`src/rtl/mips_ctrl_pkg.sv`:
```
// Shared constants for the multicycle MIPS controller: state codes, opcode
// and funct values, ALU control codes and datapath mux select codes.
package mips_ctrl_pkg;

  // FSM state encodings
  localparam logic [3:0] S_FETCH  = 4'd0;
  localparam logic [3:0] S_DECODE = 4'd1;
  localparam logic [3:0] S_MEMADR = 4'd2;
  localparam logic [3:0] S_MEMRD  = 4'd3;
  localparam logic [3:0] S_MEMWB  = 4'd4;
  localparam logic [3:0] S_MEMWR  = 4'd5;
  localparam logic [3:0] S_EXEC   = 4'd6;
  localparam logic [3:0] S_RTWB   = 4'd7;
  localparam logic [3:0] S_BRANCH = 4'd8;
  localparam logic [3:0] S_JUMP   = 4'd9;
  localparam logic [3:0] S_JAL    = 4'd10;
  localparam logic [3:0] S_IEXEC  = 4'd11;
  localparam logic [3:0] S_IWB    = 4'd12;

  // Opcodes
  localparam logic [5:0] OP_RTYPE = 6'b000000;
  localparam logic [5:0] OP_J     = 6'b000010;
  localparam logic [5:0] OP_JAL   = 6'b000011;
  localparam logic [5:0] OP_BEQ   = 6'b000100;
  localparam logic [5:0] OP_BNE   = 6'b000101;
  localparam logic [5:0] OP_ADDI  = 6'b001000;
  localparam logic [5:0] OP_ORI   = 6'b001101;
  localparam logic [5:0] OP_LW    = 6'b100011;
  localparam logic [5:0] OP_SW    = 6'b101011;

  // R-type funct codes
  localparam logic [5:0] FN_ADD = 6'b100000;
  localparam logic [5:0] FN_SUB = 6'b100010;
  localparam logic [5:0] FN_AND = 6'b100100;
  localparam logic [5:0] FN_OR  = 6'b100101;
  localparam logic [5:0] FN_SLT = 6'b101010;

  // ALU control codes
  localparam logic [2:0] ALU_AND = 3'b000;
  localparam logic [2:0] ALU_OR  = 3'b001;
  localparam logic [2:0] ALU_ADD = 3'b010;
  localparam logic [2:0] ALU_SUB = 3'b110;
  localparam logic [2:0] ALU_SLT = 3'b111;

  // reg_dst selects
  localparam logic [1:0] RD_RT = 2'b00;
  localparam logic [1:0] RD_RD = 2'b01;
  localparam logic [1:0] RD_RA = 2'b10;

  // mem_to_reg selects
  localparam logic [1:0] M2R_ALU = 2'b00;
  localparam logic [1:0] M2R_MDR = 2'b01;
  localparam logic [1:0] M2R_PC  = 2'b10;

  // alu_src_b selects
  localparam logic [1:0] ASB_B   = 2'b00;
  localparam logic [1:0] ASB_4   = 2'b01;
  localparam logic [1:0] ASB_IMM = 2'b10;
  localparam logic [1:0] ASB_BR  = 2'b11;

  // pc_source selects
  localparam logic [1:0] PCS_ALU = 2'b00;
  localparam logic [1:0] PCS_OUT = 2'b01;
  localparam logic [1:0] PCS_JMP = 2'b10;

  // Which ALU operation the current state asks for
  typedef enum logic [1:0] {
    CLS_ADD   = 2'd0,
    CLS_SUB   = 2'd1,
    CLS_OR    = 2'd2,
    CLS_FUNCT = 2'd3
  } alu_cls_e;

endpackage

```
`src/rtl/mips_alu_ctl.sv`:
```
// ALU control decode: fixed operations pass straight through, R-type
// operations are looked up from funct. Unknown funct yields AND (all zero)
// and raises funct_illegal.
import mips_ctrl_pkg::*;

module mips_alu_ctl (
  input  alu_cls_e   cls,
  input  logic [5:0] funct,
  output logic [2:0] alu_ctl,
  output logic       funct_illegal
);

  // class / funct to ALU code
  always_comb begin
    alu_ctl       = ALU_AND;
    funct_illegal = 1'b0;
    case (cls)
      CLS_ADD: alu_ctl = ALU_ADD;
      CLS_SUB: alu_ctl = ALU_SUB;
      CLS_OR:  alu_ctl = ALU_OR;
      default: begin
        case (funct)
          FN_ADD:  alu_ctl = ALU_ADD;
          FN_SUB:  alu_ctl = ALU_SUB;
          FN_AND:  alu_ctl = ALU_AND;
          FN_OR:   alu_ctl = ALU_OR;
          FN_SLT:  alu_ctl = ALU_SLT;
          default: funct_illegal = 1'b1;
        endcase
      end
    endcase
  end

endmodule

```
`src/rtl/mips_multi_ctrl.sv`:
```
// Multicycle MIPS control FSM. Moore decode of the state register drives the
// datapath selects and enables; pc_en (branch condition) and illegal are
// Mealy on zero/op/funct. Synchronous reset forces every output to zero.
import mips_ctrl_pkg::*;

module mips_multi_ctrl #(
  parameter int ST_W     = 4,
  parameter int ALUCTL_W = 3
) (
  input  logic                clk,
  input  logic                rst,
  input  logic [5:0]          op,
  input  logic [5:0]          funct,
  input  logic                zero,
  output logic                pc_en,
  output logic                i_or_d,
  output logic                mem_rd,
  output logic                mem_wr,
  output logic                ir_write,
  output logic                reg_write,
  output logic [1:0]          reg_dst,
  output logic [1:0]          mem_to_reg,
  output logic                alu_src_a,
  output logic [1:0]          alu_src_b,
  output logic [1:0]          pc_source,
  output logic                ext_zero,
  output logic [ALUCTL_W-1:0] alu_ctl,
  output logic                illegal,
  output logic [ST_W-1:0]     state
);

  logic [ST_W-1:0] state_q, state_d;
  alu_cls_e        alu_cls;
  logic            alu_used;
  logic [2:0]      alu_code;
  logic            funct_ill;
  logic            dec_ill;

  assign state = state_q;

  // state register; reset aborts any instruction back to FETCH
  always_ff @(posedge clk) begin
    if (rst) state_q <= S_FETCH;
    else     state_q <= state_d;
  end

  // ALU operation class per state (kept apart from the main decode so the
  // funct lookup result can feed next-state without a false comb loop)
  always_comb begin
    alu_cls  = CLS_ADD;
    alu_used = 1'b0;
    case (state_q)
      S_FETCH, S_DECODE, S_MEMADR: alu_used = 1'b1;
      S_EXEC:   begin alu_cls = CLS_FUNCT; alu_used = 1'b1; end
      S_BRANCH: begin alu_cls = CLS_SUB;   alu_used = 1'b1; end
      S_IEXEC:  begin
        alu_cls  = (op == OP_ORI) ? CLS_OR : CLS_ADD;
        alu_used = 1'b1;
      end
      default: ;
    endcase
  end

  mips_alu_ctl u_alu_ctl (
    .cls           (alu_cls),
    .funct         (funct),
    .alu_ctl       (alu_code),
    .funct_illegal (funct_ill)
  );

  assign alu_ctl = (rst || !alu_used) ? '0 : ALUCTL_W'(alu_code);
  assign illegal = !rst && (dec_ill || (state_q == S_EXEC && funct_ill));

  // per-state output decode and next-state selection
  always_comb begin
    pc_en      = 1'b0;
    i_or_d     = 1'b0;
    mem_rd     = 1'b0;
    mem_wr     = 1'b0;
    ir_write   = 1'b0;
    reg_write  = 1'b0;
    reg_dst    = RD_RT;
    mem_to_reg = M2R_ALU;
    alu_src_a  = 1'b0;
    alu_src_b  = ASB_B;
    pc_source  = PCS_ALU;
    ext_zero   = 1'b0;
    dec_ill    = 1'b0;
    state_d    = S_FETCH;
    case (state_q)
      S_FETCH: begin
        mem_rd    = 1'b1;
        ir_write  = 1'b1;
        pc_en     = 1'b1;
        alu_src_b = ASB_4;
        state_d   = S_DECODE;
      end
      S_DECODE: begin
        alu_src_b = ASB_BR;
        case (op)
          OP_LW, OP_SW:    state_d = S_MEMADR;
          OP_RTYPE:        state_d = S_EXEC;
          OP_BEQ, OP_BNE:  state_d = S_BRANCH;
          OP_J:            state_d = S_JUMP;
          OP_JAL:          state_d = S_JAL;
          OP_ADDI, OP_ORI: state_d = S_IEXEC;
          default:         dec_ill = 1'b1;
        endcase
      end
      S_MEMADR: begin
        alu_src_a = 1'b1;
        alu_src_b = ASB_IMM;
        state_d   = (op == OP_SW) ? S_MEMWR : S_MEMRD;
      end
      S_MEMRD: begin
        mem_rd  = 1'b1;
        i_or_d  = 1'b1;
        state_d = S_MEMWB;
      end
      S_MEMWB: begin
        reg_write  = 1'b1;
        reg_dst    = RD_RT;
        mem_to_reg = M2R_MDR;
      end
      S_MEMWR: begin
        mem_wr = 1'b1;
        i_or_d = 1'b1;
      end
      S_EXEC: begin
        alu_src_a = 1'b1;
        alu_src_b = ASB_B;
        state_d   = funct_ill ? S_FETCH : S_RTWB;
      end
      S_RTWB: begin
        reg_write = 1'b1;
        reg_dst   = RD_RD;
      end
      S_BRANCH: begin
        alu_src_a = 1'b1;
        pc_source = PCS_OUT;
        pc_en     = zero ^ (op == OP_BNE);
      end
      S_JUMP: begin
        pc_source = PCS_JMP;
        pc_en     = 1'b1;
      end
      S_JAL: begin
        // regfile and PC sample on the same edge, so $31 gets PC+4
        pc_source  = PCS_JMP;
        pc_en      = 1'b1;
        reg_write  = 1'b1;
        reg_dst    = RD_RA;
        mem_to_reg = M2R_PC;
      end
      S_IEXEC: begin
        alu_src_a = 1'b1;
        alu_src_b = ASB_IMM;
        ext_zero  = (op == OP_ORI);
        state_d   = S_IWB;
      end
      S_IWB: begin
        reg_write  = 1'b1;
        reg_dst    = RD_RT;
        mem_to_reg = M2R_ALU;
      end
      default: ;
    endcase
    if (rst) begin
      pc_en      = 1'b0;
      i_or_d     = 1'b0;
      mem_rd     = 1'b0;
      mem_wr     = 1'b0;
      ir_write   = 1'b0;
      reg_write  = 1'b0;
      reg_dst    = RD_RT;
      mem_to_reg = M2R_ALU;
      alu_src_a  = 1'b0;
      alu_src_b  = ASB_B;
      pc_source  = PCS_ALU;
      ext_zero   = 1'b0;
      dec_ill    = 1'b0;
    end
  end

endmodule

```
`config.mk`:
```
export PLATFORM = asap7
export DESIGN_NAME = mips_multi_ctrl
export DESIGN_NICKNAME = d
export VERILOG_FILES = /design/src/rtl/mips_ctrl_pkg.sv /design/src/rtl/mips_alu_ctl.sv /design/src/rtl/mips_multi_ctrl.sv
export SDC_FILE = /design/constraint.sdc
export NUM_CORES = 1
export LEC_CHECK = 0
export BUFFER_PORTS_ARGS = -buffer_cell BUFx4_ASAP7_75t_R
export CAP_MARGIN = 20
export CORE_UTILIZATION = 50
export CORNER = BC
export CTS_CLUSTER_DIAMETER = 50
export DETAILED_ROUTE_END_ITERATION = 10
export GPL_TIMING_DRIVEN = 1
export PLACE_DENSITY_LB_ADDON = 0.25
export RECOVER_POWER = 25
export REMOVE_ABC_BUFFERS = 1
export SLEW_MARGIN = 20
export SYNTH_ARGS = -nofsm -noshare
export SYNTH_HDL_FRONTEND = slang
export SYNTH_SLANG_ARGS = --single-unit
```
`constraint.sdc`:
```
# times in ps, capacitances in fF
create_clock -name clk -period 180 [get_ports clk]
set_input_delay 9 -clock clk [delete_from_list [all_inputs] [get_ports clk]]
set_output_delay 9 -clock clk [all_outputs]
set_load 2 [all_outputs]
```
==> metrics.log, run 1 <==
[metrics] final net count: 192
[metrics] overflow left after global routing: 0
[metrics] via count: 1,391
[metrics] worst setup path class: reg2out
[metrics] flop and latch count out of synthesis: 4
[metrics] Clock Tree Root: BUFx2
[metrics] share of the yosys chip area belonging to registers: 9.14%
[metrics] Area Overhead vs Synth: 57.3%
[metrics] slew margin rel.: 76.4%
[metrics] number of warning messages in the yosys log: 1
[metrics] WL/cell: 1.64 µm
[metrics] setup repair after global routing missed its margin: true
[metrics] top-count cell post-synth: AND3x1
[metrics] hpwl dp: 256 µm
[metrics] cell row count: 18
[metrics] # hold bufs at CTS: 0
[metrics] CTS tree: done
[metrics] maximum clock frequency: 5.43 GHz
[metrics] area of the multi-input gates: 10.6 µm²
[metrics] global placement routability congestion: 0.497
[metrics] via count of the first global-routing pass: 1,274
[metrics] cell type contributing the most total cell area after synthesis: AND3x1
[metrics] M4 usage in global routing: 2.17%
[metrics] post-place setup slack: 9.15 ps
[metrics] post-detailed-route count of antenna-violating nets: 0
[metrics] synthesized-area fraction occupied by adder cells: 0%
[metrics] Yosys top cell area share: 13.7%
[metrics] time the worst path needs with I/O delays and setup: 184 ps
[metrics] instance count of the mapped netlist: 124
[metrics] DRC: 0
[metrics] result of the run: finished with violations
[metrics] number of pins with negative max-slew slack in the final report: 0
[metrics] number of maximum-capacitance constraint violations: 0
[metrics] count of final hold-check violations: 0
[metrics] mean cell area of the mapped netlist: 0.103 µm²
[metrics] worst vdd ir: 3.24 mV
[metrics] final cycle utilization of the critical path: 102%
[metrics] critical path arrival: 175 ps
[metrics] cell types occupying the most area after synthesis: AND3x1 (14%), DFFHQNx1 (9.1%), AND2x2 (6.9%)
[metrics] core region area: 24.4 µm²
[metrics] Post-Route Skew: 1.43 ps
[metrics] Total Routed Length: 346 µm
[metrics] buffers from clock root to sink, at most: 2
[metrics] flip-flop count of the largest register, all copies and words added: 4
[metrics] CP endpoint kind: primary output
[metrics] Critical Path RT: 171 ps
[metrics] compound-gate portion of the synthesized area: 28.1%
[metrics] combinational family with the most area after synthesis: simple AND/OR/NAND/NOR gates
[metrics] final core utilization: 82.2%
[metrics] proportion of layout cells with a drive suffix above 1: 59.4%
[metrics] Simple-Gate Fraction of Synth Area: 44.2%
[metrics] violated checks: setup timing
[metrics] depth of the CTS H-tree: 1
[metrics] boundary pin count: 39
[metrics] power per standard cell area: 8470 nW/µm²
[metrics] GRT M3 Usage: 17.9%
[metrics] Synth cell types: 30
[metrics] wire length of the first global-routing pass: 532 µm
[metrics] Total Die Area: 49.7 µm²
[metrics] layout filler cell count: 117
[metrics] Chip Width: 7.05 µm
[metrics] sequential cell area: 1.20 µm²
[metrics] quantity of I/O buffers inserted on ports: 38
[metrics] height of the die: 7.05 µm
[metrics] overall fraction of global-route tracks in use: 7.96%
[metrics] post-synth design cell area: 12.8 µm²
[metrics] first-pass iteration count of the detailed router: 2
[metrics] dominant synthesized flop cell: DFFHQNx1
[metrics] clock-pin slew of the registers on the worst-case setup and hold paths: 8 ps
[metrics] number of clock sinks seen by CTS: 4
[metrics] final worst-path setup slack: -4.22 ps
[metrics] Hold/Removal Path Class: in2reg
[metrics] async set-reset flop share out of synthesis: 0%
[metrics] Final Setup Violations: 6
[metrics] standby leakage power: 0.0165 µW
[metrics] source-to-sink clock delay at the later pin of the worst-skew pair: 26 ps
[metrics] share of the synthesized netlist area taken by xor and xnor gates: 5.14%
[metrics] Least-Margin Pin Slew: 75.7 ps
[metrics] worst-path fanout max: 5
[metrics] synth cell count leaders: AND3x1 (20), AND2x2 (10), INVx1 (10)
[metrics] number of buffers added by the clock tree synthesis step: 3
[metrics] largest net degree at the start of global routing: 18
[metrics] GRT Max-Usage Layer: M3
[metrics] critical path startpoint category: register
[metrics] M2 track demand over resource in global routing: 15.9%
[metrics] diodes inserted: 0
[metrics] drt first-iter violations: 34
[metrics] initial standard-cell utilization of the core: 52.3%
[metrics] Via-to-Cell Ratio: 6.59
per-layer routing:
layer | routed length [µm] | part of all wire [%]
M7 | 0 | 0
M6 | 0 | 0
M5 | 8 | 2.3
M4 | 37 | 11
M3 | 179 | 52
M2 | 120 | 35
power by group:
group          leakage [µW]  switching [µW]  internal [µW]
registers          0.000743            1.65           35.5
logic                0.0156            43.5           53.3
clock network      0.000130            14.1           21.9
final cells by class:
class | count | share of cell area, %
well taps | 36 | 5.23
clock buffers | 3 | 1.09
inverters | 14 | 4.00
repair buffers | 58 | 30.9
multi-input cells | 96 | 52.8
flip-flops and latches | 4 | 5.96
cells by family after synthesis:
group,count (synthesis)
simple gates,60
compound gates,32
buf+inv,24
xor+xnor,4
flops,4
cells in the final DEF, fill, tap and decap left out, types with 2 or more instances in the layout:
cell type,synthesis,final
DFFHQNx1,4,2
OR3x1,3,3
DFFHQNx2,0,2
BUFx6f,2,10
NOR2x1,8,7
XNOR2x2,2,2
BUFx3,2,14
BUFx2,5,3
AO32x1,5,5
NAND2x1,4,4
AND3x4,0,3
AND2x2,10,8
AND2x4,0,2
AND4x1,7,7
INVx1,10,10
AO21x1,7,7
OR4x1,2,2
AND3x1,20,16
BUFx4,0,31
OA211x2,7,7
AO221x1,2,2
OA21x2,8,8
AND4x2,2,2
NAND3x1,2,2
BUFx4f,1,3
worst max-delay path, stage by stage (launching register included):
cell      delay (ps)
DFFHQNx2          50
BUFx3             18
AND3x2            24
OA31x2            25
OA21x2            18
BUFx6f            12
final timing paths:
kind                      to     start  slack [ps]  depth (start not counted)
setup / recovery  alu_ctl[0]  state[2]          -4                          5
hold / removal      state[3]     op[1]          36                          4
setup reg to reg    state[1]  state[2]           9                          6
hold reg to reg     state[0]  state[0]          91                          3
metrics by stage:
step                power (µW)  area [µm²]  TNS, ps  instances  hold slack [ps]
floorplan                 85.5        11.8        0        114             35.0
global placement           120        17.1        0        192             61.5
detailed placement         121        17.1        0        192             62.2
CTS                        162        19.3    -6.21        206             36.4
global route               175        20.1    -48.2        211             36.6
finish                     170        20.1    -17.1        211             36.4
what timing repair did:
action / 4_1_cts / 5_1_grt
resized for setup: 21 / 10
setup endpoints to repair: 9 / 9
setup buffers: 11 / 5
cloned: 0 / 0
pin swaps: 9 / 12
(Power assumes the default switching activity.)
==> run 2: changes to the inputs <==
--- a/config.mk
+++ b/config.mk
@@ -7,15 +7,16 @@
 export LEC_CHECK = 0
 export BUFFER_PORTS_ARGS = -buffer_cell BUFx4_ASAP7_75t_R
 export CAP_MARGIN = 20
-export CORE_UTILIZATION = 50
+export CELL_PAD_IN_SITES_DETAIL_PLACEMENT = 0
+export CELL_PAD_IN_SITES_GLOBAL_PLACEMENT = 2
+export CORE_UTILIZATION = 28
 export CORNER = BC
 export CTS_CLUSTER_DIAMETER = 50
 export DETAILED_ROUTE_END_ITERATION = 10
 export GPL_TIMING_DRIVEN = 1
 export PLACE_DENSITY_LB_ADDON = 0.25
-export RECOVER_POWER = 25
 export REMOVE_ABC_BUFFERS = 1
-export SLEW_MARGIN = 20
+export SLEW_MARGIN = 15
 export SYNTH_ARGS = -nofsm -noshare
 export SYNTH_HDL_FRONTEND = slang
 export SYNTH_SLANG_ARGS = --single-unit
==> metrics.log, run 2 (same netlist as run 1, synthesis figures left out) <==
[metrics] via count of the first global-routing pass: 1,297 (+1.8%)
[metrics] first-pass iteration count of the detailed router: 2 (unchanged)
[metrics] violated checks: setup timing
[metrics] global placement routability congestion: 0.495 (-0.42%)
[metrics] worst-path fanout max: 4 (-1)
[metrics] critical path arrival: 177 ps (about the same)
[metrics] proportion of layout cells with a drive suffix above 1: 58.4% (-1.0 points)
[metrics] CP endpoint kind: primary output
[metrics] Area Overhead vs Synth: 55.3%
[metrics] overflow left after global routing: 0 (unchanged)
[metrics] highest-count cells in the layout ignoring fill and taps: BUFx4 (32), AND3x1 (17), BUFx3 (15)
[metrics] height of the die: 8.75 µm (+24%)
[metrics] combined buffer and inverter count along the critical path: 2 (unchanged)
[metrics] time the worst path needs with I/O delays and setup: 186 ps (+1.36 ps)
[metrics] total power draw: 166 µW (-2.5%)
[metrics] Chip Width: 8.75 µm (+24%)
[metrics] source-to-sink clock delay at the later pin of the worst-skew pair: 25 ps (about the same)
[metrics] number of placed instances, taps included: 207 (+7.8%)
[metrics] flip-flop count of the largest register, all copies and words added: 4 (unchanged)
[metrics] via count: 1,363 (-2.0%)
[metrics] Via-to-Cell Ratio: 6.17 (-6.4%)
[metrics] Final Setup Violations: 7 (+1)
[metrics] routed length on M3: 169 µm (-5.6%)
[metrics] core region area: 43.4 µm² (+78%)
[metrics] standby leakage power: 0.0159 µW (-4.0%)
[metrics] wire length of the first global-routing pass: 558 µm (+4.9%)
[metrics] drt first-iter violations: 22 (-35%)
[metrics] cell row count: 24 (+6)
[metrics] GRT Max-Usage Layer: M3
[metrics] M2 track demand over resource in global routing: 11.2% (-4.7 points)
[metrics] hpwl dp: 288 µm (+12%)
[metrics] final cycle utilization of the critical path: 103% (+0.76 points)
[metrics] Total Routed Length: 351 µm (+1.4%)
[metrics] boundary pin count: 39 (unchanged)
[metrics] number of maximum-capacitance constraint violations: 0 (unchanged)
[metrics] CTS tree: done
[metrics] quantity of I/O buffers inserted on ports: 38 (unchanged)
[metrics] critical path startpoint category: register
[metrics] Clock Tree Root: BUFx2
[metrics] Hold/Removal Path Class: in2reg
[metrics] Post-Route Skew: 1.10 ps (-0.329 ps)
[metrics] depth of the CTS H-tree: 1 (unchanged)
[metrics] final net count: 190 (-1.0%)
[metrics] clock-pin slew of the registers on the worst-case setup and hold paths: 7 ps (about the same)
[metrics] Detail Route M4 WL: 25 µm (-32%)
[metrics] final core utilization: 45.7% (-37 points)
[metrics] DRC: 0 (unchanged)
[metrics] number of clock sinks seen by CTS: 4 (unchanged)
[metrics] slowest cell on the critical path: DFFHQNx1
[metrics] power per standard cell area: 8360 nW/µm² (-1.3%)
[metrics] Least-Margin Pin Slew: 79.4 ps (+3.71 ps)
[metrics] slew margin rel.: 75.2% (-1.2 points)
[metrics] final instance count without filler cells: 221 (+4.7%)
[metrics] area of the multi-input gates: 10.3 µm² (-2.5%)
[metrics] maximum clock frequency: 5.39 GHz (-0.73%)
[metrics] buffers from clock root to sink, at most: 2 (unchanged)
[metrics] sequential cell area: 1.20 µm² (unchanged)
[metrics] post-detailed-route count of antenna-violating nets: 0 (unchanged)
[metrics] cell class contributing the biggest share of worst-path delay: simple AND/OR/NAND/NOR gates
[metrics] count of final hold-check violations: 0 (unchanged)
[metrics] overall fraction of global-route tracks in use: 5.54% (-2.4 points)
[metrics] result of the run: finished with violations
[metrics] WL/cell: 1.59 µm (-3.1%)
[metrics] M2 layer wirelength in the final routing: 136 µm (+13%)
[metrics] Critical Path RT: 171 ps (about the same)
[metrics] most frequent standard cell in the layout excluding fill and tap cells: BUFx4
[metrics] worst path cell trace: BUFx3 > NOR2x2 > AND5x2 > AND3x1 > OA21x2 > BUFx6f
[metrics] number of buffers added by the clock tree synthesis step: 3 (unchanged)
[metrics] worst setup path class: reg2out
[metrics] largest incremental delay on the critical path: 43 ps (-7 ps)
[metrics] # hold bufs at CTS: 0 (unchanged)
[metrics] worst vdd ir: 1.66 mV (-49%)
[metrics] number of pins with negative max-slew slack in the final report: 0 (unchanged)
[metrics] diodes inserted: 0 (unchanged)
[metrics] layout filler cell count: 264 (+130%)
[metrics] Hold Worst Slack: 36.6 ps (+0.261 ps)
[metrics] largest net degree at the start of global routing: 18 (unchanged)
[metrics] GRT M3 Usage: 11.5% (-6.4 points)
[metrics] setup repair after global routing missed its margin: true
[metrics] Total Die Area: 76.5 µm² (+54%)
[metrics] M4 usage in global routing: 1.07% (-1.1 points)
[metrics] final worst-path setup slack: -5.58 ps (-1.36 ps)
[metrics] initial standard-cell utilization of the core: 29.4% (-23 points)
## run 2: metrics by stage
| step | instance area [µm²] | setup slack, ps | TNS, ps |
|---|---|---|---|
| after global placement | 17.8 | 14.3 | 0 |
| after detailed placement | 17.8 | 12.6 | 0 |
| after CTS | 19.2 | -7.50 | -36.0 |
| final | 19.8 | -5.58 | -21.8 |
| after global routing | 19.8 | -9.75 | -54.1 |
| after floorplan | 11.8 | 6.40 | 0 |
## run 2: tightest hold or removal path: stages
cell     delay [ps]
BUFx4            18
AO21x1           15
AO221x1          15
AND4x2           13
## run 2: area by class of cell
class                      count  area share, %
multi-input combinational     96           52.2
clock buffer                   3           1.10
tap                           48           7.06
timing repair buffer          56           29.6
inverter                      14           4.05
sequential                     4           6.03
## run 2: power breakdown
group | leakage (µW) | total [µW] | internal [µW] | switching [µW]
Sequential | 0.000743 | 37.3 | 35.5 | 1.81
Combinational | 0.0150 | 93.0 | 51.0 | 42.0
Clock | 0.000130 | 35.4 | 21.9 | 13.4
Total | 0.0159 | 166 | 108 | 57.3
## run 2: repair_timing
| action | in CTS | in global routing |
|---|---|---|
| setup endpoints to repair | 10 | 9 |
| pin swaps | 4 | 10 |
| gates resized for setup | 18 | 9 |
| setup buffers | 9 | 2 |
| cloned | 0 | 0 |
## run 2: path summary, 6_finish.rpt
path | start | endpoint | slack, ps | cells past startpoint
setup / recovery | state[1] | alu_ctl[2] | -6 | 6
hold / removal | op[3] | state[3] | 37 | 4
setup reg to reg | state[2] | state[1] | 6 | 6
hold reg to reg | state[0] | state[3] | 88 | 4
## run 2: per-layer routing
| layer | vias to the layer above | share of wire (%) |
|---|---|---|
| M4 | 17 | 7.1 |
| M7 | - | 0 |
| M3 | 59 | 48 |
| M1 | 552 | - |
| M5 | 0 | 5.4 |
| M6 | 0 | 0 |
| M2 | 735 | 39 |
==> run 3: changes to the inputs <==
--- a/config.mk
+++ b/config.mk
@@ -14,7 +14,7 @@
 export CTS_CLUSTER_DIAMETER = 50
 export DETAILED_ROUTE_END_ITERATION = 10
 export GPL_TIMING_DRIVEN = 1
-export PLACE_DENSITY_LB_ADDON = 0.25
+export PLACE_DENSITY_LB_ADDON = 0.08
 export REMOVE_ABC_BUFFERS = 1
 export SLEW_MARGIN = 15
 export SYNTH_ARGS = -nofsm -noshare
==> metrics.log, run 3 (same netlist as run 1, synthesis figures left out) <==
[metrics] result of the run: finished with violations
[metrics] violated checks: setup timing
[metrics] Total Routed Length: 377 µm (+7.4%)
[metrics] setup repair after global routing missed its margin: true
[metrics] quantity of I/O buffers inserted on ports: 38 (unchanged)
[metrics] flip-flop count of the largest register, all copies and words added: 4 (unchanged)
[metrics] time the worst path needs with I/O delays and setup: 187 ps (+0.946 ps)
[metrics] number of buffers added by the clock tree synthesis step: 3 (unchanged)
[metrics] core region area: 43.4 µm² (unchanged)
[metrics] height of the die: 8.75 µm (unchanged)
[metrics] buffers from clock root to sink, at most: 2 (unchanged)
[metrics] final worst-path setup slack: -6.53 ps (-0.946 ps)
[metrics] layout filler cell count: 266 (+0.76%)
[metrics] global placement routability congestion: 0.490 (-1.0%)
[metrics] post-place setup slack: 12.0 ps (-0.624 ps)
[metrics] largest net degree at the start of global routing: 14 (-4)
[metrics] final net count: 188 (-1.1%)
[metrics] post-detailed-route count of antenna-violating nets: 0 (unchanged)
[metrics] cell row count: 24 (unchanged)
[metrics] WL/cell: 1.72 µm (+8.4%)
[metrics] final cycle utilization of the critical path: 104% (+0.53 points)
[metrics] DRC: 0 (unchanged)
[metrics] initial standard-cell utilization of the core: 29.4% (unchanged)
[metrics] hpwl dp: 291 µm (+1.0%)
[metrics] clock-pin slew of the registers on the worst-case setup and hold paths: 8 ps (about the same)
[metrics] slew margin rel.: 80.3% (+5.1 points)
[metrics] Hold/Removal Path Class: in2reg
[metrics] proportion of layout cells with a drive suffix above 1: 59.1% (+0.68 points)
[metrics] overflow left after global routing: 0 (unchanged)
[metrics] most frequent standard cell in the layout excluding fill and tap cells: BUFx4
[metrics] count of final hold-check violations: 0 (unchanged)
[metrics] standby leakage power: 0.0159 µW (+0.12%)
[metrics] CTS tree: done
[metrics] wire length of the first global-routing pass: 608 µm (+9.0%)
[metrics] Hold Worst Slack: 38.0 ps (+1.34 ps)
[metrics] number of pins with negative max-slew slack in the final report: 0 (unchanged)
[metrics] critical path startpoint category: register
[metrics] number of clock sinks seen by CTS: 4 (unchanged)
[metrics] boundary pin count: 39 (unchanged)
[metrics] Setup crit start: state[1]
[metrics] worst vdd ir: 1.86 mV (+12%)
[metrics] hold_sp: op[3]
[metrics] worst setup path class: reg2out
[metrics] via count: 1,385 (+1.6%)
[metrics] Total Die Area: 76.5 µm² (unchanged)
[metrics] final core utilization: 46.0% (+0.34 points)
[metrics] source-to-sink clock delay at the later pin of the worst-skew pair: 26 ps (about the same)
[metrics] highest-count cells in the layout ignoring fill and taps: BUFx4 (32), AND3x1 (16), BUFx3 (11)
[metrics] Clock Tree Root: BUFx2
[metrics] depth of the CTS H-tree: 1 (unchanged)
[metrics] Chip Width: 8.75 µm (unchanged)
[metrics] Area Overhead vs Synth: 56.5%
[metrics] Critical Path RT: 171 ps (about the same)
[metrics] via count of the first global-routing pass: 1,328 (+2.4%)
[metrics] Final Setup Violations: 6 (-1)
[metrics] maximum clock frequency: 5.36 GHz (-0.51%)
[metrics] Least-Margin Pin Slew: 62.9 ps (-16.5 ps)
[metrics] critical path arrival: 178 ps (about the same)
[metrics] drt first-iter violations: 26 (+18%)
[metrics] first-pass iteration count of the detailed router: 2 (unchanged)
[metrics] number of maximum-capacitance constraint violations: 0 (unchanged)
[metrics] R2R Path Start: state[1]
[metrics] worst-path fanout max: 6 (+2)
[metrics] overall fraction of global-route tracks in use: 6.10% (+0.56 points)
[metrics] power per standard cell area: 8470 nW/µm² (+1.3%)
[metrics] CP endpoint kind: primary output
[metrics] # hold bufs at CTS: 0 (unchanged)
[metrics] diodes inserted: 0 (unchanged)
[metrics] Via-to-Cell Ratio: 6.32 (+2.5%)
[metrics] Post-Route Skew: 0.803 ps (-0.297 ps)
-- run 3: per-layer routing --
metal	part of all wire, %	up-vias	GRT usage (%)	wire, µm
M1	-	549	-	-
M2	39	729	13.7	147
M3	48	88	11.4	181
M4	9.3	19	3.43	35
M5	3.4	0	1.23	13
M6	0	0	0	0
M7	0	-	0	0
-- run 3: power by group --
group          internal (µW)  switching, µW
Combinational           51.6           42.9
Sequential              35.7           1.99
Clock                   22.0           14.9
-- run 3: worst paths after layout --
check                                   to  slack (ps)  cells past startpoint
worst max-delay path            alu_ctl[0]          -7                      6
worst min-delay path              state[3]          38                      4
worst max register to register    state[3]           9                      6
worst min register to register    state[1]          89                      3
-- run 3: layout make-up --
type	count	area (µm²)	share of cell area, %
Timing Repair Buffer	54	5.80	29.1
Tap cell	48	1.40	7.01
Clock buffer	3	0.219	1.10
Sequential cell	4	1.21	6.06
Inverter	14	0.787	3.94
Multi-Input combinational cell	96	10.5	52.8
-- run 3: worst max-delay path, stage by stage (launching register included) --
cell	delay, ps
DFFHQNx1	42
BUFx3	23
INVx8	7
AND4x2	32
AND2x2	16
OA21x2	16
BUFx6f	12
-- run 3: timing repair --
action	CTS	global route
gates cloned	0	0
endpoints found under the hold margin	0	0
pin swaps	6	3
endpoints found under the setup margin	9	10
setup buffers	8	1
resized for setup	21	10
-- run 3: metrics by stage --
stage               instances  setup TNS, ps  area, µm²  power [µW]
finish                    219          -24.2       20.0         169
global route              219          -53.3       20.0         175
floorplan                 114              0       11.8        85.5
detailed placement        207              0       17.7         123
CTS                       218          -26.3       19.4         168
global placement          207              0       17.7         123
